==> src/rtl/scp_pkg.sv <==
// rtl/scp_pkg.sv - opcodes, instruction field layout and FSM encoding for the SCP ALU core
package scp_pkg;

    localparam logic [3:0] OP_NOOP = 4'h0;
    localparam logic [3:0] OP_ADD  = 4'h1;
    localparam logic [3:0] OP_SUB  = 4'h2;
    localparam logic [3:0] OP_AND  = 4'h3;
    localparam logic [3:0] OP_OR   = 4'h4;
    localparam logic [3:0] OP_ADDI = 4'h5;
    localparam logic [3:0] OP_HALT = 4'hF;

    localparam int OP_LSB  = 28;
    localparam int RD_LSB  = 24;
    localparam int RS_LSB  = 20;
    localparam int RT_LSB  = 16;
    localparam int IMM_LSB = 0;

    localparam logic [0:0] ST_RUN  = 1'b0;
    localparam logic [0:0] ST_HALT = 1'b1;

    // Field order mirrors the bit positions above, msb first.
    typedef struct packed {
        logic [3:0]  op;
        logic [3:0]  rd;
        logic [3:0]  rs;
        logic [3:0]  rt;
        logic [15:0] imm;
    } instr_t;

    function automatic logic [31:0] scp_enc(logic [3:0] op, logic [3:0] rd, logic [3:0] rs,
                                            logic [3:0] rt, logic [15:0] imm);
        return {op, rd, rs, rt, imm};
    endfunction

endpackage

==> src/rtl/scp_alu_core_if.sv <==
// rtl/scp_alu_core_if.sv - instruction memory fetch bus (combinational read)
interface scp_alu_core_if #(
    parameter int PC_W = 8
);
    logic [PC_W-1:0] instr_addr;
    logic [31:0]     instr;

    modport master (output instr_addr, input instr);
    modport slave  (input instr_addr, output instr);
endinterface

==> src/rtl/scp_regfile.sv <==
// rtl/scp_regfile.sv - NREGS x WIDTH register file, two operand reads, one debug read, one write
module scp_regfile #(
    parameter  int WIDTH = 16,
    parameter  int NREGS = 8,
    localparam int RW    = $clog2(NREGS)
) (
    input  logic             clk,
    input  logic             rst,
    input  logic             we,
    input  logic [RW-1:0]    wa,
    input  logic [WIDTH-1:0] wd,
    input  logic [RW-1:0]    ra0,
    output logic [WIDTH-1:0] rd0,
    input  logic [RW-1:0]    ra1,
    output logic [WIDTH-1:0] rd1,
    input  logic [RW-1:0]    dbg_sel,
    output logic [WIDTH-1:0] dbg_data
);

    logic [WIDTH-1:0] regs [NREGS];

    // r0 is never written, so it holds its reset value; reads still force zero explicitly.
    always_ff @(posedge clk or negedge rst) begin
        if (!rst) begin
            for (int i = 0; i < NREGS; i++) begin
                regs[i] <= '0;
            end
        end else if (we && (wa != '0)) begin
            regs[wa] <= wd;
        end
    end

    assign rd0      = (ra0 == '0)     ? '0 : regs[ra0];
    assign rd1      = (ra1 == '0)     ? '0 : regs[ra1];
    assign dbg_data = (dbg_sel == '0) ? '0 : regs[dbg_sel];

endmodule

==> src/rtl/scp_alu_core.sv <==
// rtl/scp_alu_core.sv - single-cycle SCP core: fetch, decode, ALU, PC, retire counter, halt FSM
// Optional SCP_OVF_EN adds a sticky signed-overflow flag output ovf.
module scp_alu_core
    import scp_pkg::*;
#(
    parameter  int WIDTH = 16,
    parameter  int NREGS = 8,
    parameter  int PC_W  = 8,
    parameter  int CNT_W = 16,
    localparam int RW    = $clog2(NREGS)
) (
    input  logic              clk,
    input  logic              rst,
    scp_alu_core_if.master    imem,
    output logic              halted,
    output logic [CNT_W-1:0]  retired,
    input  logic [RW-1:0]     dbg_sel,
    output logic [WIDTH-1:0]  dbg_data
`ifdef SCP_OVF_EN
    ,
    output logic              ovf
`endif
);

    localparam int              MSB     = WIDTH - 1;
    localparam logic [CNT_W-1:0] CNT_MAX = '1;

    logic [0:0]       state;
    logic [PC_W-1:0]  pc;
    instr_t           d;
    logic [RW-1:0]    rd_a, rs_a, rt_a;
    logic [WIDTH-1:0] rs_val, rt_val, imm_ext, result;
    logic             wr, is_halt, running, wen;
    logic             unused_fields;

    assign imem.instr_addr = pc;
    assign d               = instr_t'(imem.instr);
    assign rd_a            = d.rd[RW-1:0];
    assign rs_a            = d.rs[RW-1:0];
    assign rt_a            = d.rt[RW-1:0];
    assign unused_fields   = ^{d.rd, d.rs, d.rt, d.imm};

    generate
        if (WIDTH > 16) begin : g_sext
            assign imm_ext = {{(WIDTH - 16){d.imm[15]}}, d.imm};
        end else begin : g_trunc
            assign imm_ext = d.imm[WIDTH-1:0];
        end
    endgenerate

    always_comb begin
        result  = '0;
        wr      = 1'b0;
        is_halt = 1'b0;
        case (d.op)
            OP_ADD:  begin result = rs_val + rt_val;  wr = 1'b1; end
            OP_SUB:  begin result = rs_val - rt_val;  wr = 1'b1; end
            OP_AND:  begin result = rs_val & rt_val;  wr = 1'b1; end
            OP_OR:   begin result = rs_val | rt_val;  wr = 1'b1; end
            OP_ADDI: begin result = rs_val + imm_ext; wr = 1'b1; end
            OP_HALT: is_halt = 1'b1;
            default: ;
        endcase
    end

    assign running = (state == ST_RUN);
    assign wen     = wr && running;
    assign halted  = (state == ST_HALT);

    scp_regfile #(
        .WIDTH (WIDTH),
        .NREGS (NREGS)
    ) u_regfile (
        .clk      (clk),
        .rst      (rst),
        .we       (wen),
        .wa       (rd_a),
        .wd       (result),
        .ra0      (rs_a),
        .rd0      (rs_val),
        .ra1      (rt_a),
        .rd1      (rt_val),
        .dbg_sel  (dbg_sel),
        .dbg_data (dbg_data)
    );

    // HALT itself neither advances the PC nor counts as retired.
    always_ff @(posedge clk or negedge rst) begin
        if (!rst) begin
            state   <= ST_RUN;
            pc      <= '0;
            retired <= '0;
        end else if (running) begin
            if (is_halt) begin
                state <= ST_HALT;
            end else begin
                pc <= pc + 1'b1;
                if (retired != CNT_MAX) begin
                    retired <= retired + 1'b1;
                end
            end
        end
    end

`ifdef SCP_OVF_EN
    logic ovf_hit;

    always_comb begin
        ovf_hit = 1'b0;
        case (d.op)
            OP_ADD:  ovf_hit = (rs_val[MSB] == rt_val[MSB])  && (result[MSB] != rs_val[MSB]);
            OP_SUB:  ovf_hit = (rs_val[MSB] != rt_val[MSB])  && (result[MSB] != rs_val[MSB]);
            OP_ADDI: ovf_hit = (rs_val[MSB] == imm_ext[MSB]) && (result[MSB] != rs_val[MSB]);
            default: ovf_hit = 1'b0;
        endcase
    end

    always_ff @(posedge clk or negedge rst) begin
        if (!rst) begin
            ovf <= 1'b0;
        end else if (running && ovf_hit) begin
            ovf <= 1'b1;
        end
    end
`endif

endmodule
==> src/flat_wrapper.sv <==
// flat-port wrapper written by rule: the top's interface ports become plain ports
module scp_alu_core_flat import scp_pkg::*;
#(
    parameter  int WIDTH = 16,
    parameter  int NREGS = 8,
    parameter  int PC_W  = 8,
    parameter  int CNT_W = 16,
    localparam int RW    = $clog2(NREGS)
)
  (clk, rst, halted, retired, dbg_sel, dbg_data, imem_instr_addr, imem_instr);
  scp_alu_core_if #(.PC_W(PC_W)) imem_i ();
  input  logic clk;
  input  logic rst;
  output logic halted;
  output logic [CNT_W-1:0] retired;
  input  logic [RW-1:0] dbg_sel;
  output logic [WIDTH-1:0] dbg_data;
  output wire logic [$bits(imem_i.instr_addr)-1:0] imem_instr_addr;
  input wire logic [$bits(imem_i.instr)-1:0] imem_instr;
  assign imem_instr_addr = imem_i.instr_addr;
  assign imem_i.instr = imem_instr;
  scp_alu_core #(.WIDTH(WIDTH), .NREGS(NREGS), .PC_W(PC_W), .CNT_W(CNT_W)) u_core (.clk(clk), .rst(rst), .imem(imem_i), .halted(halted), .retired(retired), .dbg_sel(dbg_sel), .dbg_data(dbg_data));
endmodule
==> config.mk <==
export PLATFORM = asap7
export DESIGN_NAME = scp_alu_core_flat
export DESIGN_NICKNAME = d
export VERILOG_FILES = /design/src/rtl/scp_pkg.sv /design/src/rtl/scp_alu_core_if.sv /design/src/rtl/scp_regfile.sv /design/src/rtl/scp_alu_core.sv /design/src/flat_wrapper.sv
export SDC_FILE = /design/constraint.sdc
export NUM_CORES = 1
export LEC_CHECK = 0
export ABC_CLOCK_PERIOD_IN_PS = 830
export BUFFER_PORTS_ARGS = -buffer_cell BUFx2_ASAP7_75t_R
export CORE_MARGIN = 0.5
export CORE_UTILIZATION = 39
export CORNER = TC
export CTS_CLUSTER_DIAMETER = 25
export DETAILED_ROUTE_END_ITERATION = 7
export GPL_TIMING_DRIVEN = 0
export PLACE_DENSITY = 0.63
export SYNTH_ARGS = -nofsm -noshare
export SYNTH_HDL_FRONTEND = slang
export SYNTH_SLANG_ARGS = --single-unit
==> constraint.sdc <==
# times in ps, capacitances in fF
create_clock -name clk -period 830 [get_ports clk]
set_input_delay 41.5 -clock clk [delete_from_list [all_inputs] [get_ports clk]]
set_output_delay 41.5 -clock clk [all_outputs]
set_load 0.5 [all_outputs]
Yosys cells after proc, flatten, opt, wreduce, memory -nomap -nowiden:

Index checks and enable logic that the tools add are counted.

* latch bits: 0
* memories: 0
* RAM bits: 0
* output and inout port bits: 41
* logic and storage cells: 66
* register bits: 153
* bits of input ports: 37
* ROM bits: 0

* shift-type cells: 0
* add/sub/neg operators: 5
* order comparisons: 5
* muxes and demuxes: 20
* $mul: 0
* div/mod/pow operators: 0
* bitwise operators: 8
* eq/ne operators: 7
* reductions and logical operators: 10

Operators by type and width (count)
* 2-to-1 mux 16 bit: 10
* binary-select mux 16 bit (select 3 bit): 3
* bitwise mux 128 bit: 1
* case mux 16 bit (5 select lines): 1
* demux 16 bit (select 3 bit): 1
* adder 16 bit: 2
* adder 16 x 1 -> 16 bit (second input constant): 1
* AND 16 bit: 1
* greater-or-equal comparator 4 bit (second input constant): 4
* inequality test 16 bit (second input constant): 1
* NOT 3 -> 4 bit: 4
* bitwise OR 16 bit: 1
* subtractor 16 bit: 1
* zero test 3 bit: 3
* adder 8 x 1 -> 8 bit (second input constant): 1
* equality test 4 x 2 -> 1 bit (second input constant): 2
* equality test 4 x 3 -> 1 bit (second input constant): 2
* OR reduction 5 bit: 1
* equality test 4 x 1 -> 1 bit (second input constant): 1
* equality test 4 bit (second input constant): 1
* < comparator 4 x 1 -> 1 bit (second input constant): 1
* 2-to-1 mux 1 bit: 4
* logical AND 1 bit: 3
* AND reduction 3 bit: 1
* other kinds (3): 4

Longest topological paths before layout:

Gate-level depths: netlist of the first run.

* depth in word-level cells: 8
* gate-level depth with buffers: 21
* mapped depth without buffers: 17

Cells and area by module:

From an unflattened synthesis of the first run, not the netlist that was laid out.

* cell total of the unflattened synthesis: 1347
* area total of the unflattened synthesis: 174.173 µm²

Modules (own cells, without submodules)
* scp_regfile: cells each 940, area an instance 125.461 µm², times used 1
* scp_alu_core: cells each 407, area an instance 48.712 µm², times used 1

Worst setup path after synthesis of the first run:

Ideal clock, no wire load.

* path type: input port to flip-flop
* start: input imem_instr[20]
* end: register u_core.u_regfile.regs[106] (netlist bit)
* setup slack: 140.0 ps
* setup time: 8.4 ps
* cell stages on the path: 21
* data arrival time: 681.6 ps
* path through: BUFx2 > BUFx2 > BUFx2 > BUFx2 > BUFx2 > NAND2x1 > OA211x2 > OR3x1 > OA21x2 > AND2x2 > FAx1 > INVx1 > OA211x2 > OR3x1 > OA21x2 > OA211x2 > OA221x2 > OR3x2 > XOR2x2 > AO222x2 > OA21x2

* cells in the longest elaborated chain, start to end: 8
* elaborated cells on any way between the ends: 13
* classes of those cells: 3 x add/sub; 6 x mux; 3 x bitwise; 1 x reduce/logical

RTL lines
* from (decl): RTL line flat_wrapper.sv:19 `input wire logic [$bits(imem_i.instr)-1:0] imem_instr;`
* NOT 3 -> 4 bit (implied by the code): RTL line scp_regfile.sv:33 `assign rd0 = (ra0 == '0) ? '0 : regs[ra0];`
* binary-select mux 16 bit (select 3 bit): RTL line scp_regfile.sv:33
* 2-to-1 mux 16 bit (implied by the code) (2 in a row): RTL line scp_regfile.sv:33
* 2-to-1 mux 16 bit (*): RTL line scp_regfile.sv:33
* adder 16 bit, or another cell as far along: RTL line scp_alu_core.sv:60 `OP_ADDI: begin result = rs_val + imm_ext; wr = 1'b1; end`
* case mux 16 bit (5 select lines) (*): RTL line scp_alu_core.sv:55 `case (d.op)`
* bitwise mux 128 bit (*): RTL line scp_regfile.sv:29 `regs[wa] <= wd;`
* to (signal, indexed assignment): RTL line scp_regfile.sv:29
* to (decl): RTL line scp_regfile.sv:20 `logic [WIDTH-1:0] regs [NREGS];`

Every way passes the cells marked *; elsewhere a longest branch is shown, timed or not. The select of a mux whose other input is x is not followed.
A chain may end at the register's enable or synchronous reset.

Worst setup path after layout of the first run:

* start: input imem_instr[21]
* end: register u_core.u_regfile.regs[90] (netlist bit)

The elaborated chain is that of the path after synthesis.

==> key figures, run 1 <==
Worst setup path
  – Startpoint class of the critical path: input port
  – Critical-path top delay cell: OA211x2
  – Worst path max stage delay: 48 ps
  – WP data arrival: 792 ps
  – CP Capture Type: register
  – Crit-path most repeated cell: BUFx2
  – Worst Path Max Fanout: 10
  – Buffers & Inverters on Critical Path: 7
  – Critical path's top delay family: compound AO/OA/AOI/OAI gates
  – Critical setup path kind: in2reg
  – Worst path required time: just under 900 ps
  – Crit path cell chain: BUFx2 > BUFx2 > BUFx2 > BUFx2 > BUFx2 > BUFx2 > OA211x2 > OR3x1 > OA21x2 > AND2x2 > FAx1 > INVx1 > OA211x2 > OR3x1 > OA21x2 > OA211x2 > OA221x2 > OR3x2 > XOR2x2 > AO222x2 > OA21x2

Synthesis
  – Sequential element share of the synthesized area: 28.8%
  – Netlist cell types: 47
  – Seq cells post-synth: 137
  – FFs w/ async S/R, synth: 100%
  – Most used DFF post-synth: DFFASRHQNx1
  – Avg Cell Area, Syn: 0.126 sq um
  – Post-Synthesis Cells: 1425
  – YS warnings: 1
  – Mapped cell area: 180 sq um

Floorplanning
  – Die area: around 510 sq um
  – I/O pin cnt: 78
  – Core area: ~460 sq um
  – Initial Util: 39.4%
  – Die Y-Extent: 22.5 microns
  – Row cnt: 79
  – DIE WIDTH: approximately 22 microns

STA
  – Fin. Hold Viols: 0
  – Setup-failing EPs final: 0
  – Setup TNS Final: 0 ps
  – Final Max Slew Viols: 0
  – Top achievable clock speed: 1350 MHz
  – Worst slew margin: 58.1%
  – Final min period: 739 ps
  – Worst Skew: 13.2 ps
  – RSZ-0062 raised after global routing: false
  – Crit share post-route: 89.1%
  – Slew @ Worst Pin: 134 ps
  – Min Hold Slack: 7.22 ps

Clocking
  – CTS tree: done
  – CTS-repair resized insts: 0
  – Clock Tree Buf Depth: 2
  – Root buffer cell: BUFx8
  – Post-CTS Hold Buffers: 3
  – Skew-Pair Late Insertion Delay: 85 ps
  – Clock buffer count from CTS: 17
  – CTS H-Tree Depth: 4
  – Clock sinks: 137
  – Setup Buffers After CTS: 0
  – Clk slew on worst S/H paths: 13 ps

Final layout
  – # diodes: 0
  – Area Overhead vs Synth: 13.0%
  – Nets: 1693
  – Fill count: 2415
  – Share of layout cells above drive strength 1: 40.7%
  – Post-Route Utilization: between 40 and 50%

Placed design
  – Routability cong.: 0.637
  – Post-DP HPWL: 4.21 mm
  – I/O Buffers: slightly below 70

GRT
  – GRT Total Usage: 12.5%
  – Largest net degree at the start of global routing: 48
  – Gr ovfl total: 0
  – Vias in the first global route: 13100
  – Global-route wire length before repair: 7.72 mm

Routing
  – Routed Antenna Nets: 0
  – Iteration-0 DRC Markers: between 300 and 400
  – DRT Pass-1 Iters: 4
  – Drt wl/cell: 2.92 microns
  – DRC: 0
  – Vias per inst: 8.34
  – Detailed Route WL: 5.32 mm
  – DR vias: 15200

Outcome
  – Status: finished clean

Pwr
  – Power density over the cells: between 5000 and 6000 nW/um^2
  – Pleak: 150 nW
  – Maximum vdd drop: about 2 mV

Run
  – Max-cap violations: 0

Min path
  – Hold WC Path Type: in2async
[cell families (layout without fill, tap and decap cells)]
kind of cell,after synthesis,in the layout,share of synthesized area [%]
compound gates,519,519,34.8
other cells,1,137,0.0243
fa+ha+maj,9,9,0.737
simple gates,496,496,24.7
buf+inv,225,329,7.58
flops,137,137,28.8
xor+xnor,38,38,3.38
[flip-flops by register name, summed over array words and instances, names as in the netlist]
name                    flops
u_core.u_regfile.regs     112
u_core.halted               1
u_core.retired             16
u_core.imem.instr_addr      8
[cell usage in the layout (no fill, tap or decap), types with 7 or more instances in the layout]
master / n
NAND2x1: 176
BUFx2: 160
OA21x2: 149
DFFASRHQNx1: 137
TIEHIx1: 137
INVx1: 122
AO21x1: 109
AND2x2: 93
OA211x2: 74
OR3x1: 59
OR2x2: 47
AO221x1: 43
NOR2x1: 40
AND3x1: 40
XNOR2x2: 28
OAI21x1: 26
AND4x1: 18
AOI21x1: 17
BUFx16f: 16
AO211x2: 15
OA22x2: 13
AO31x2: 10
XOR2x2: 10
AOI22x1: 9
OA31x2: 9
AO22x1: 9
AO32x1: 9
OR4x1: 8
AOI211x1: 7
BUFx6f: 7
AO222x2: 7
MAJx2: 7
[worst min-delay path, delay by kind of cell]
family	cells	cell delay (ps)
buffers and inverters	3	72
[through the flow]
| stage | setup slack, ps | total power [mW] | instance area [sq um] | std cells |
|---|---|---|---|---|
| after floorplan | 140 | 0.754 | 186 | 1561 |
| after global placement | 26.5 | 0.839 | 196 | 1788 |
| after detailed placement | 24.9 | 0.844 | 197 | 1790 |
| after CTS | 100 | 1.09 | 203 | 1823 |
| after global routing | 80.6 | 1.13 | 203 | 1823 |
| final | 90.7 | 1.10 | 203 | 1823 |
[area by class of cell]
cell class                 instances  area (sq um)  area share, %
clock inverter                    12          1.17          0.573
buffer                           101          8.15           4.01
inverter                         124          5.50           2.70
timing repair buffer              74          6.15           3.02
clock buffer                      18          5.51           2.71
multi-input combinational       1062           114           56.3
tap                              158          4.61           2.26
tie                              137          5.99           2.94
sequential                       137          51.9           25.5
[Yosys cell counts (all sizes together), types with 8 or more instances]
cell,n,area share (%)
NAND2,176,8.5
OA21,149,8.4
DFFASRHQN,137,29
INV,124,3.1
AO21,109,5.3
BUF,101,4.5
AND2,94,4.6
OA211,74,4.8
OR3,60,2.9
OR2,47,2.3
AO221,43,3.5
AND3,42,2.1
NOR2,40,1.9
XNOR2,28,2.5
OAI21,26,1.7
AND4,18,1.0
AOI21,17,1.1
AO211,15,1.9
OA22,13,1.1
AO31,10,1.3
XOR2,10,0.89
AO22,9,0.66
AO32,9,0.58
AOI22,9,0.73
OA31,9,1.1
OR4,8,0.45
[per-layer routing]
metal,part of all wire (%),track usage (%),vias up,routed length (microns)
M3,48,25.2,1142,2570
M7,0,0,-,0
M1,-,-,5373,-
M4,10,2.64,146,558
M6,0.019,0,0,1
M2,38,30.2,8543,2040
M5,2.8,2.78,2,148
[path summary, 6_finish.rpt]
kind / startpoint / end / slack [ps] / cells past startpoint
setup / recovery: imem_instr[21] / u_core.u_regfile.regs[90] / 91 / 21
hold / removal: rst / u_core.u_regfile.regs[111] / 7 / 3
setup reg to reg: u_core.u_regfile.regs[0] / u_core.u_regfile.regs[90] / 171 / 17
hold reg to reg: u_core.retired[11] / u_core.retired[11] / 63 / 1
max in group asynchronous: rst / u_core.u_regfile.regs[51] / 707 / 4
min in group clk: imem_instr[26] / u_core.u_regfile.regs[40] / 30 / 3
[power by group]
part	internal, mW	switching (mW)
Combinational	0.268	0.237
Clock	0.149	0.0993
Sequential	0.272	0.0730
No activity file was read; power rests on OpenSTA's default activity.
==> run 2, diff against run 1 <==
--- a/config.mk
+++ b/config.mk
@@ -13,7 +13,7 @@
 export CTS_CLUSTER_DIAMETER = 25
 export DETAILED_ROUTE_END_ITERATION = 7
 export GPL_TIMING_DRIVEN = 0
-export PLACE_DENSITY = 0.63
+export PLACE_DENSITY = 0.54
 export SYNTH_ARGS = -nofsm -noshare
 export SYNTH_HDL_FRONTEND = slang
 export SYNTH_SLANG_ARGS = --single-unit
==> key figures, run 2 (synthesis gave the netlist of run 1 again) <==
STA
  – Final Max Slew Viols: 0 (unchanged)
  – RSZ-0062 raised after global routing: false
  – Setup-failing EPs final: 0 (unchanged)
  – Worst slew margin: 58.6% (+0.52 points)
  – Crit share post-route: 90.2% (+1.1 points)
  – Worst Skew: 7.60 ps (-5.61 ps)
  – Slew @ Worst Pin: 132 ps (-1.65 ps)
  – Top achievable clock speed: 1340 MHz (-1.3%)
  – Setup TNS Final: 0 ps (unchanged)
  – Fin. Hold Viols: 0 (unchanged)
  – Final min period: 749 ps (+9.42 ps)

Final layout
  – Max FFs per register: 112 (unchanged)
  – Fill count: 2464 (+2.0%)
  – Multi-input logic area: 114 sq um (unchanged)
  – # diodes: 0 (unchanged)
  – Sequential cell area: 51.9 sq um (unchanged)
  – Post-Route Utilization: 44.9% (+0.41 points)
  – Nets: 1693 (unchanged)
  – Most common cell after layout, fill and taps aside: NAND2x1
  – Non-filler cells, final: 1825 (+0.11%)
  – Most flop-heavy register: u_core.u_regfile.regs
  – Area Overhead vs Synth: 14.0%
  – Most frequent cells in the layout: 176 x NAND2x1, 160 x BUFx2, 149 x OA21x2, 137 x DFFASRHQNx1, 137 x TIEHIx1
  – Share of layout cells above drive strength 1: 40.7% (+0.071 points)

Worst setup path
  – Worst Path Max Fanout: 10 (unchanged)
  – Critical setup path kind: in2reg
  – Worst path max stage delay: 48 ps (about the same)
  – Critical-path top delay cell: OA211x2
  – WP data arrival: 803 ps (+11 ps)
  – Critical path's top delay family: compound AO/OA/AOI/OAI gates
  – Worst path required time: 884 ps (+2 ps)
  – Crit-path most repeated cell: BUFx2
  – Buffers & Inverters on Critical Path: 7 (unchanged)
  – Crit path cell chain: BUFx2 > BUFx2 > BUFx2 > BUFx2 > BUFx2 > BUFx2 > OA211x2 > OR3x1 > OA21x2 > AND2x2 > FAx1 > INVx1 > OA211x2 > OR3x1 > OA21x2 > OA211x2 > OA221x2 > OR3x2 > XOR2x2 > AO222x2 > OA21x2
  – CP Capture Type: register
  – Startpoint class of the critical path: input port

Floorplanning
  – I/O pin cnt: 78 (unchanged)
  – Die area: 506 sq um (unchanged)
  – Row cnt: 79 (unchanged)
  – DIE WIDTH: 22.5 microns (unchanged)
  – Core area: 457 sq um (unchanged)
  – Initial Util: 39.4% (unchanged)
  – Die Y-Extent: 22.5 microns (unchanged)

Routing
  – Detailed Route WL: 5.55 mm (+4.4%)
  – DRT Pass-1 Iters: 6 (+2)
  – Routed Antenna Nets: 0 (unchanged)
  – Drt wl/cell: 3.04 microns (+4.3%)
  – Iteration-0 DRC Markers: 515 (+41%)
  – DR vias: 15200 (-0.12%)
  – Vias per inst: 8.32 (-0.23%)
  – DRC: 0 (unchanged)

Clocking
  – Clock Tree Buf Depth: 2 (unchanged)
  – Clk slew on worst S/H paths: 13 ps (about the same)
  – CTS tree: done
  – Skew-Pair Late Insertion Delay: 81 ps (-4 ps)
  – Clock sinks: 137 (unchanged)
  – Root buffer cell: BUFx8
  – CTS H-Tree Depth: 4 (unchanged)
  – Clock buffer count from CTS: 17 (unchanged)
  – Setup Buffers After CTS: 0 (unchanged)

GRT
  – Gr ovfl total: 0 (unchanged)
  – Largest net degree at the start of global routing: 51 (+6.3%)
  – Vias in the first global route: 12900 (-1.7%)
  – Global-route wire length before repair: 8.02 mm (+3.9%)
  – GRT Total Usage: 13.1% (+0.65 points)

Outcome
  – Status: finished clean

Placed design
  – I/O Buffers: 69 (unchanged)
  – Inst Count DP: 1790 (unchanged)
  – Routability cong.: 0.632 (-0.75%)
  – Post-DP HPWL: 4.41 mm (+4.6%)

Run
  – Max-cap violations: 0 (unchanged)

Min path
  – Hold WC Path Type: in2async

Pwr
  – Power density over the cells: 5420 nW/um^2 (+0.45%)
  – Pleak: 151 nW (+0.34%)
  – Maximum vdd drop: 2.21 mV (+8.6%)
run 2: cell types whose count changed in the layout (fill, tap and decap cells not counted):
cell | previous run | this run
CKINVDCx6p67 | 0 | 5
CKINVDCx5p33 | 0 | 2
INVx4 | 5 | 3
INVx6 | 4 | 2
BUFx10 | 1 | 0
BUFx8 | 1 | 2
INVx3 | 3 | 2
run 2: final timing paths:
check                      cells after the start  slack, ps                        end                 startpoint
max in group asynchronous                      4        714  u_core.u_regfile.regs[95]                        rst
min                                            3         14   u_core.u_regfile.regs[7]                        rst
max reg2reg                                   17        169  u_core.u_regfile.regs[42]  u_core.u_regfile.regs[64]
min reg2reg                                    1         59         u_core.retired[14]         u_core.retired[15]
max                                           21         81  u_core.u_regfile.regs[42]             imem_instr[21]
min in group clk                               3         27   u_core.u_regfile.regs[8]             imem_instr[24]
run 2: stage by stage:
step                total power, mW  setup slack, ps  hold slack [ps]  area, sq um
finish                         1.11             81.2             13.8          205
global route                   1.15             72.4             12.5          205
CTS                            1.11             95.4             10.9          205
detailed placement            0.847             19.1             62.9          197
global placement              0.844             17.7             62.9          196
floorplan                     0.754              140             20.3          186
run 2: cell type report:
| type | instances | area share, % |
|---|---|---|
| well taps | 158 | 2.24 |
| clock inverters | 14 | 1.50 |
| clock buffers | 18 | 2.67 |
| plain buffers | 101 | 3.97 |
| multi-input cells | 1062 | 55.7 |
| tie cells | 137 | 2.92 |
| flip-flops and latches | 137 | 25.3 |
| inverters | 124 | 2.68 |
| repair buffers | 74 | 3.00 |
run 2: power breakdown:
part / switching (mW) / internal, mW / leakage (nW)
clock: 0.109 / 0.152 / 10.7
sequential: 0.0744 / 0.272 / 24.8
combinational: 0.238 / 0.268 / 115
total: 0.422 / 0.692 / 151
run 2: repair_timing:
action,CTS,global route
resized for setup,0,0
endpoints found under the hold margin,44,0
hold buffers,3,0
run 2: metal layers:
layer,vias up,track usage (%),wire length (microns)
M1,5375,-,-
M2,8765,33.2,2310
M3,952,26.1,2700
M4,96,2.46,471
M5,0,2.16,79
M6,0,0,0
M7,-,0,0
run 2: worst register-to-register path: cells and delay by family (launching register included):
kind / cells / stage delay [ps]
AOI/OAI and AO/OA: 9 / 313
and+or+nand+nor: 4 / 127
DFF: 1 / 82
xor gates and xnor gates: 2 / 66
adders and majority gates: 1 / 27
buffers and inverters: 1 / 26
==> run 3, diff against run 2 <==
--- a/config.mk
+++ b/config.mk
@@ -14,6 +14,7 @@
 export DETAILED_ROUTE_END_ITERATION = 7
 export GPL_TIMING_DRIVEN = 0
 export PLACE_DENSITY = 0.54
+export REMOVE_ABC_BUFFERS = 1
 export SYNTH_ARGS = -nofsm -noshare
 export SYNTH_HDL_FRONTEND = slang
 export SYNTH_SLANG_ARGS = --single-unit
==> key figures, run 3 (synthesis gave the netlist of run 1 again) <==
STA
  – Setup-failing EPs final: 0 (unchanged)
  – Top achievable clock speed: 1220 MHz (-8.7%)
  – Setup TNS Final: 0 ps (unchanged)
  – Final min period: 820 ps (+71.4 ps)
  – Worst slew margin: 7.61% (-51 points)
  – Slew @ Worst Pin: 296 ps (+163 ps)
  – Worst Skew: 8.33 ps (+0.732 ps)
  – Crit share post-route: 98.8% (+8.6 points)
  – RSZ-0062 raised after global routing: false
  – Final Max Slew Viols: 0 (unchanged)
  – Fin. Hold Viols: 0 (unchanged)

Pwr
  – Clock Power Share: 24.3% (+0.9 points)
  – Maximum vdd drop: 2.18 mV (-0.92%)
  – Int Power: 0.696 mW (+0.51%)
  – Combinational group share of total power: 44.7% (-0.8 points)
  – Flop pwr share: 31.0% (about the same)
  – Sw Ratio: 36.3% (-1.6 points)
  – NetSw: 0.397 mW (-6.0%)
  – Power density over the cells: 5460 nW/um^2 (+0.69%)
  – Pleak: 148 nW (-2.2%)

Placed design
  – I/O Buffers: 74 (+7.2%)
  – Routability cong.: 0.563 (-11%)
  – Placed Instance Area: 190 sq um (-3.2%)
  – Post-DP HPWL: 3.22 mm (-27%)

GRT
  – Vias in the first global route: 12600 (-2.4%)
  – GR Layer Usage M2: 28.6% (-4.6 points)
  – Gr ovfl total: 0 (unchanged)
  – GRT Max-Usage Layer: M2
  – Global Route M4 Usage: 2.14% (-0.32 points)
  – Largest net degree at the start of global routing: 71 (+39%)
  – GRT Total Usage: 11.9% (-1.2 points)
  – Global-route wire length before repair: 7.35 mm (-8.3%)
  – M3 Use GR: 24.6% (-1.5 points)

Final layout
  – Most frequent cells in the layout: 176 x NAND2x1, 149 x OA21x2, 137 x DFFASRHQNx1, 137 x TIEHIx1, 122 x INVx1
  – Finished Cell Area: 200 sq um (-2.6%)
  – Most common cell after layout, fill and taps aside: NAND2x1
  – Area Overhead vs Synth: 11.1%
  – Share of layout cells above drive strength 1: 37.5% (-3.2 points)
  – Post-Route Utilization: 43.7% (-1.2 points)
  – Most flop-heavy register: u_core.u_regfile.regs
  – Nets: 1608 (-5.0%)
  – Max FFs per register: 112 (unchanged)
  – # diodes: 0 (unchanged)

Worst setup path
  – Worst reg2reg path startpoint: u_core.u_regfile.regs[64]
  – CP Capture Type: register
  – WP data arrival: 885 ps (+82 ps)
  – Worst path required time: 895 ps (+11 ps)
  – R2r endpoint: u_core.u_regfile.regs[106]
  – Startpoint class of the critical path: input port
  – R2R depth: 13 (-4)
  – Critical setup path kind: in2reg
  – R2R Setup Slk: 165 ps (-4 ps)
  – Worst Path Max Fanout: 49 (+39)

Clocking
  – Root buffer cell: BUFx8
  – Skew-Pair Late Insertion Delay: 82 ps (about the same)
  – CTS H-Tree Depth: 4 (unchanged)
  – CTS tree: done
  – Setup Buffers After CTS: 0 (unchanged)
  – CTS-repair resized insts: 0 (unchanged)
  – Clk slew on worst S/H paths: 13 ps (about the same)
  – Clock Tree Buf Depth: 2 (unchanged)
  – Clock sinks: 137 (unchanged)
  – Clock buffer count from CTS: 17 (unchanged)

Routing
  – DRT Pass-1 Iters: 4 (-2)
  – Drt wl/cell: 2.90 microns (-4.8%)
  – Detailed Route WL: 5.04 mm (-9.3%)
  – DRC: 0 (unchanged)
  – Iteration-0 DRC Markers: 409 (-21%)
  – Routed Antenna Nets: 0 (unchanged)
  – DR vias: 14600 (-3.6%)
  – Vias per inst: 8.42 (+1.1%)

Run
  – Max-cap violations: 0 (unchanged)

Outcome
  – Status: finished clean

Floorplanning
  – I/O pin cnt: 78 (unchanged)
  – Initial Util: 39.4% (unchanged)
  – Die area: 506 sq um (unchanged)
  – Core area: 457 sq um (unchanged)
  – Die Y-Extent: 22.5 microns (unchanged)
  – Row cnt: 79 (unchanged)
  – DIE WIDTH: 22.5 microns (unchanged)

Min path
  – Hold WC Path Type: in2async
[run 3: changes by cell type in the layout (fill, tap and decap cells not counted)]
cell	delta
BUFx12	+2
BUFx3	-3
CKINVDCx5p33	+2
BUFx10	+7
CKINVDCx6p67	-5
BUFx4f	-1
BUFx12f	-1
BUFx16f	+5
INVx4	-1
INVx5	+2
BUFx2	-85
BUFx6f	-7
[run 3: how the worst max path moves through the flow]
stage	startpoint	end	slack [ps]	cells after the start
6_report	imem_instr[21]	u_core.u_regfile.regs[106]	10	17
3_5_place_dp	imem_instr[16]	u_core.u_regfile.regs[42]	-44	14
5_1_grt	imem_instr[21]	u_core.u_regfile.regs[106]	5	17
4_1_cts	imem_instr[16]	u_core.u_regfile.regs[106]	39	14
2_1_floorplan	imem_instr[31]	u_core.u_regfile.regs[10]	141	16
3_3_place_gp	imem_instr[16]	u_core.u_regfile.regs[10]	-42	14
[run 3: power by group through the flow]
stage          registers, mW  logic [mW]  clock network [mW]
2_1_floorplan          0.334       0.403                   0
3_3_place_gp           0.342       0.478                   0
3_5_place_dp           0.342       0.483                   0
4_1_cts                0.339       0.486               0.268
5_1_grt                0.343       0.511               0.275
6_report               0.338       0.488               0.266
[run 3: layout make-up]
cell class,count,area [sq um]
tie,137,5.99
tap,158,4.61
clock buffer,20,5.89
multi-input combinational,1062,114
fill,2440,257
inverter,124,5.50
sequential,137,51.9
clock inverter,12,2.08
timing repair buffer,90,9.54
[run 3: timing repair]
action / in CTS / in global routing
endpoints found under the hold margin: 32 / 0
endpoints found under the setup margin: 0 / 0
hold buffers: 2 / 0
[run 3: stage by stage]
step,hold slack [ps],setup WS (ps),instances,total power [mW]
finish,4.97,9.83,1740,1.09
global route,3.24,5.04,1740,1.13
CTS,2.45,39.3,1734,1.09
detailed placement,62.8,-44.1,1700,0.825
global placement,63.9,-41.6,1692,0.821
floorplan,20.3,141,1460,0.737
[run 3: per-layer routing]
layer	vias to the layer above	wire length, microns	part of all wire (%)
M1	5205	-	-
M2	8461	2000	40
M3	864	2530	50
M4	113	399	7.9
M5	0	114	2.3
M6	0	0	0
M7	-	0	0
[run 3: worst max-delay path, stage by stage]
cell     delay [ps]
BUFx2            83
INVx1           150
OA211x2          93
OR3x1            31
OA21x2           24
AND2x2           25
FAx1             20
INVx1            25
OA211x2          36
OR3x1            31
OA21x2           27
OA211x2          45
OA221x2          39
OR3x2            40
XOR2x2           32
AO222x2          54
OA21x2           31
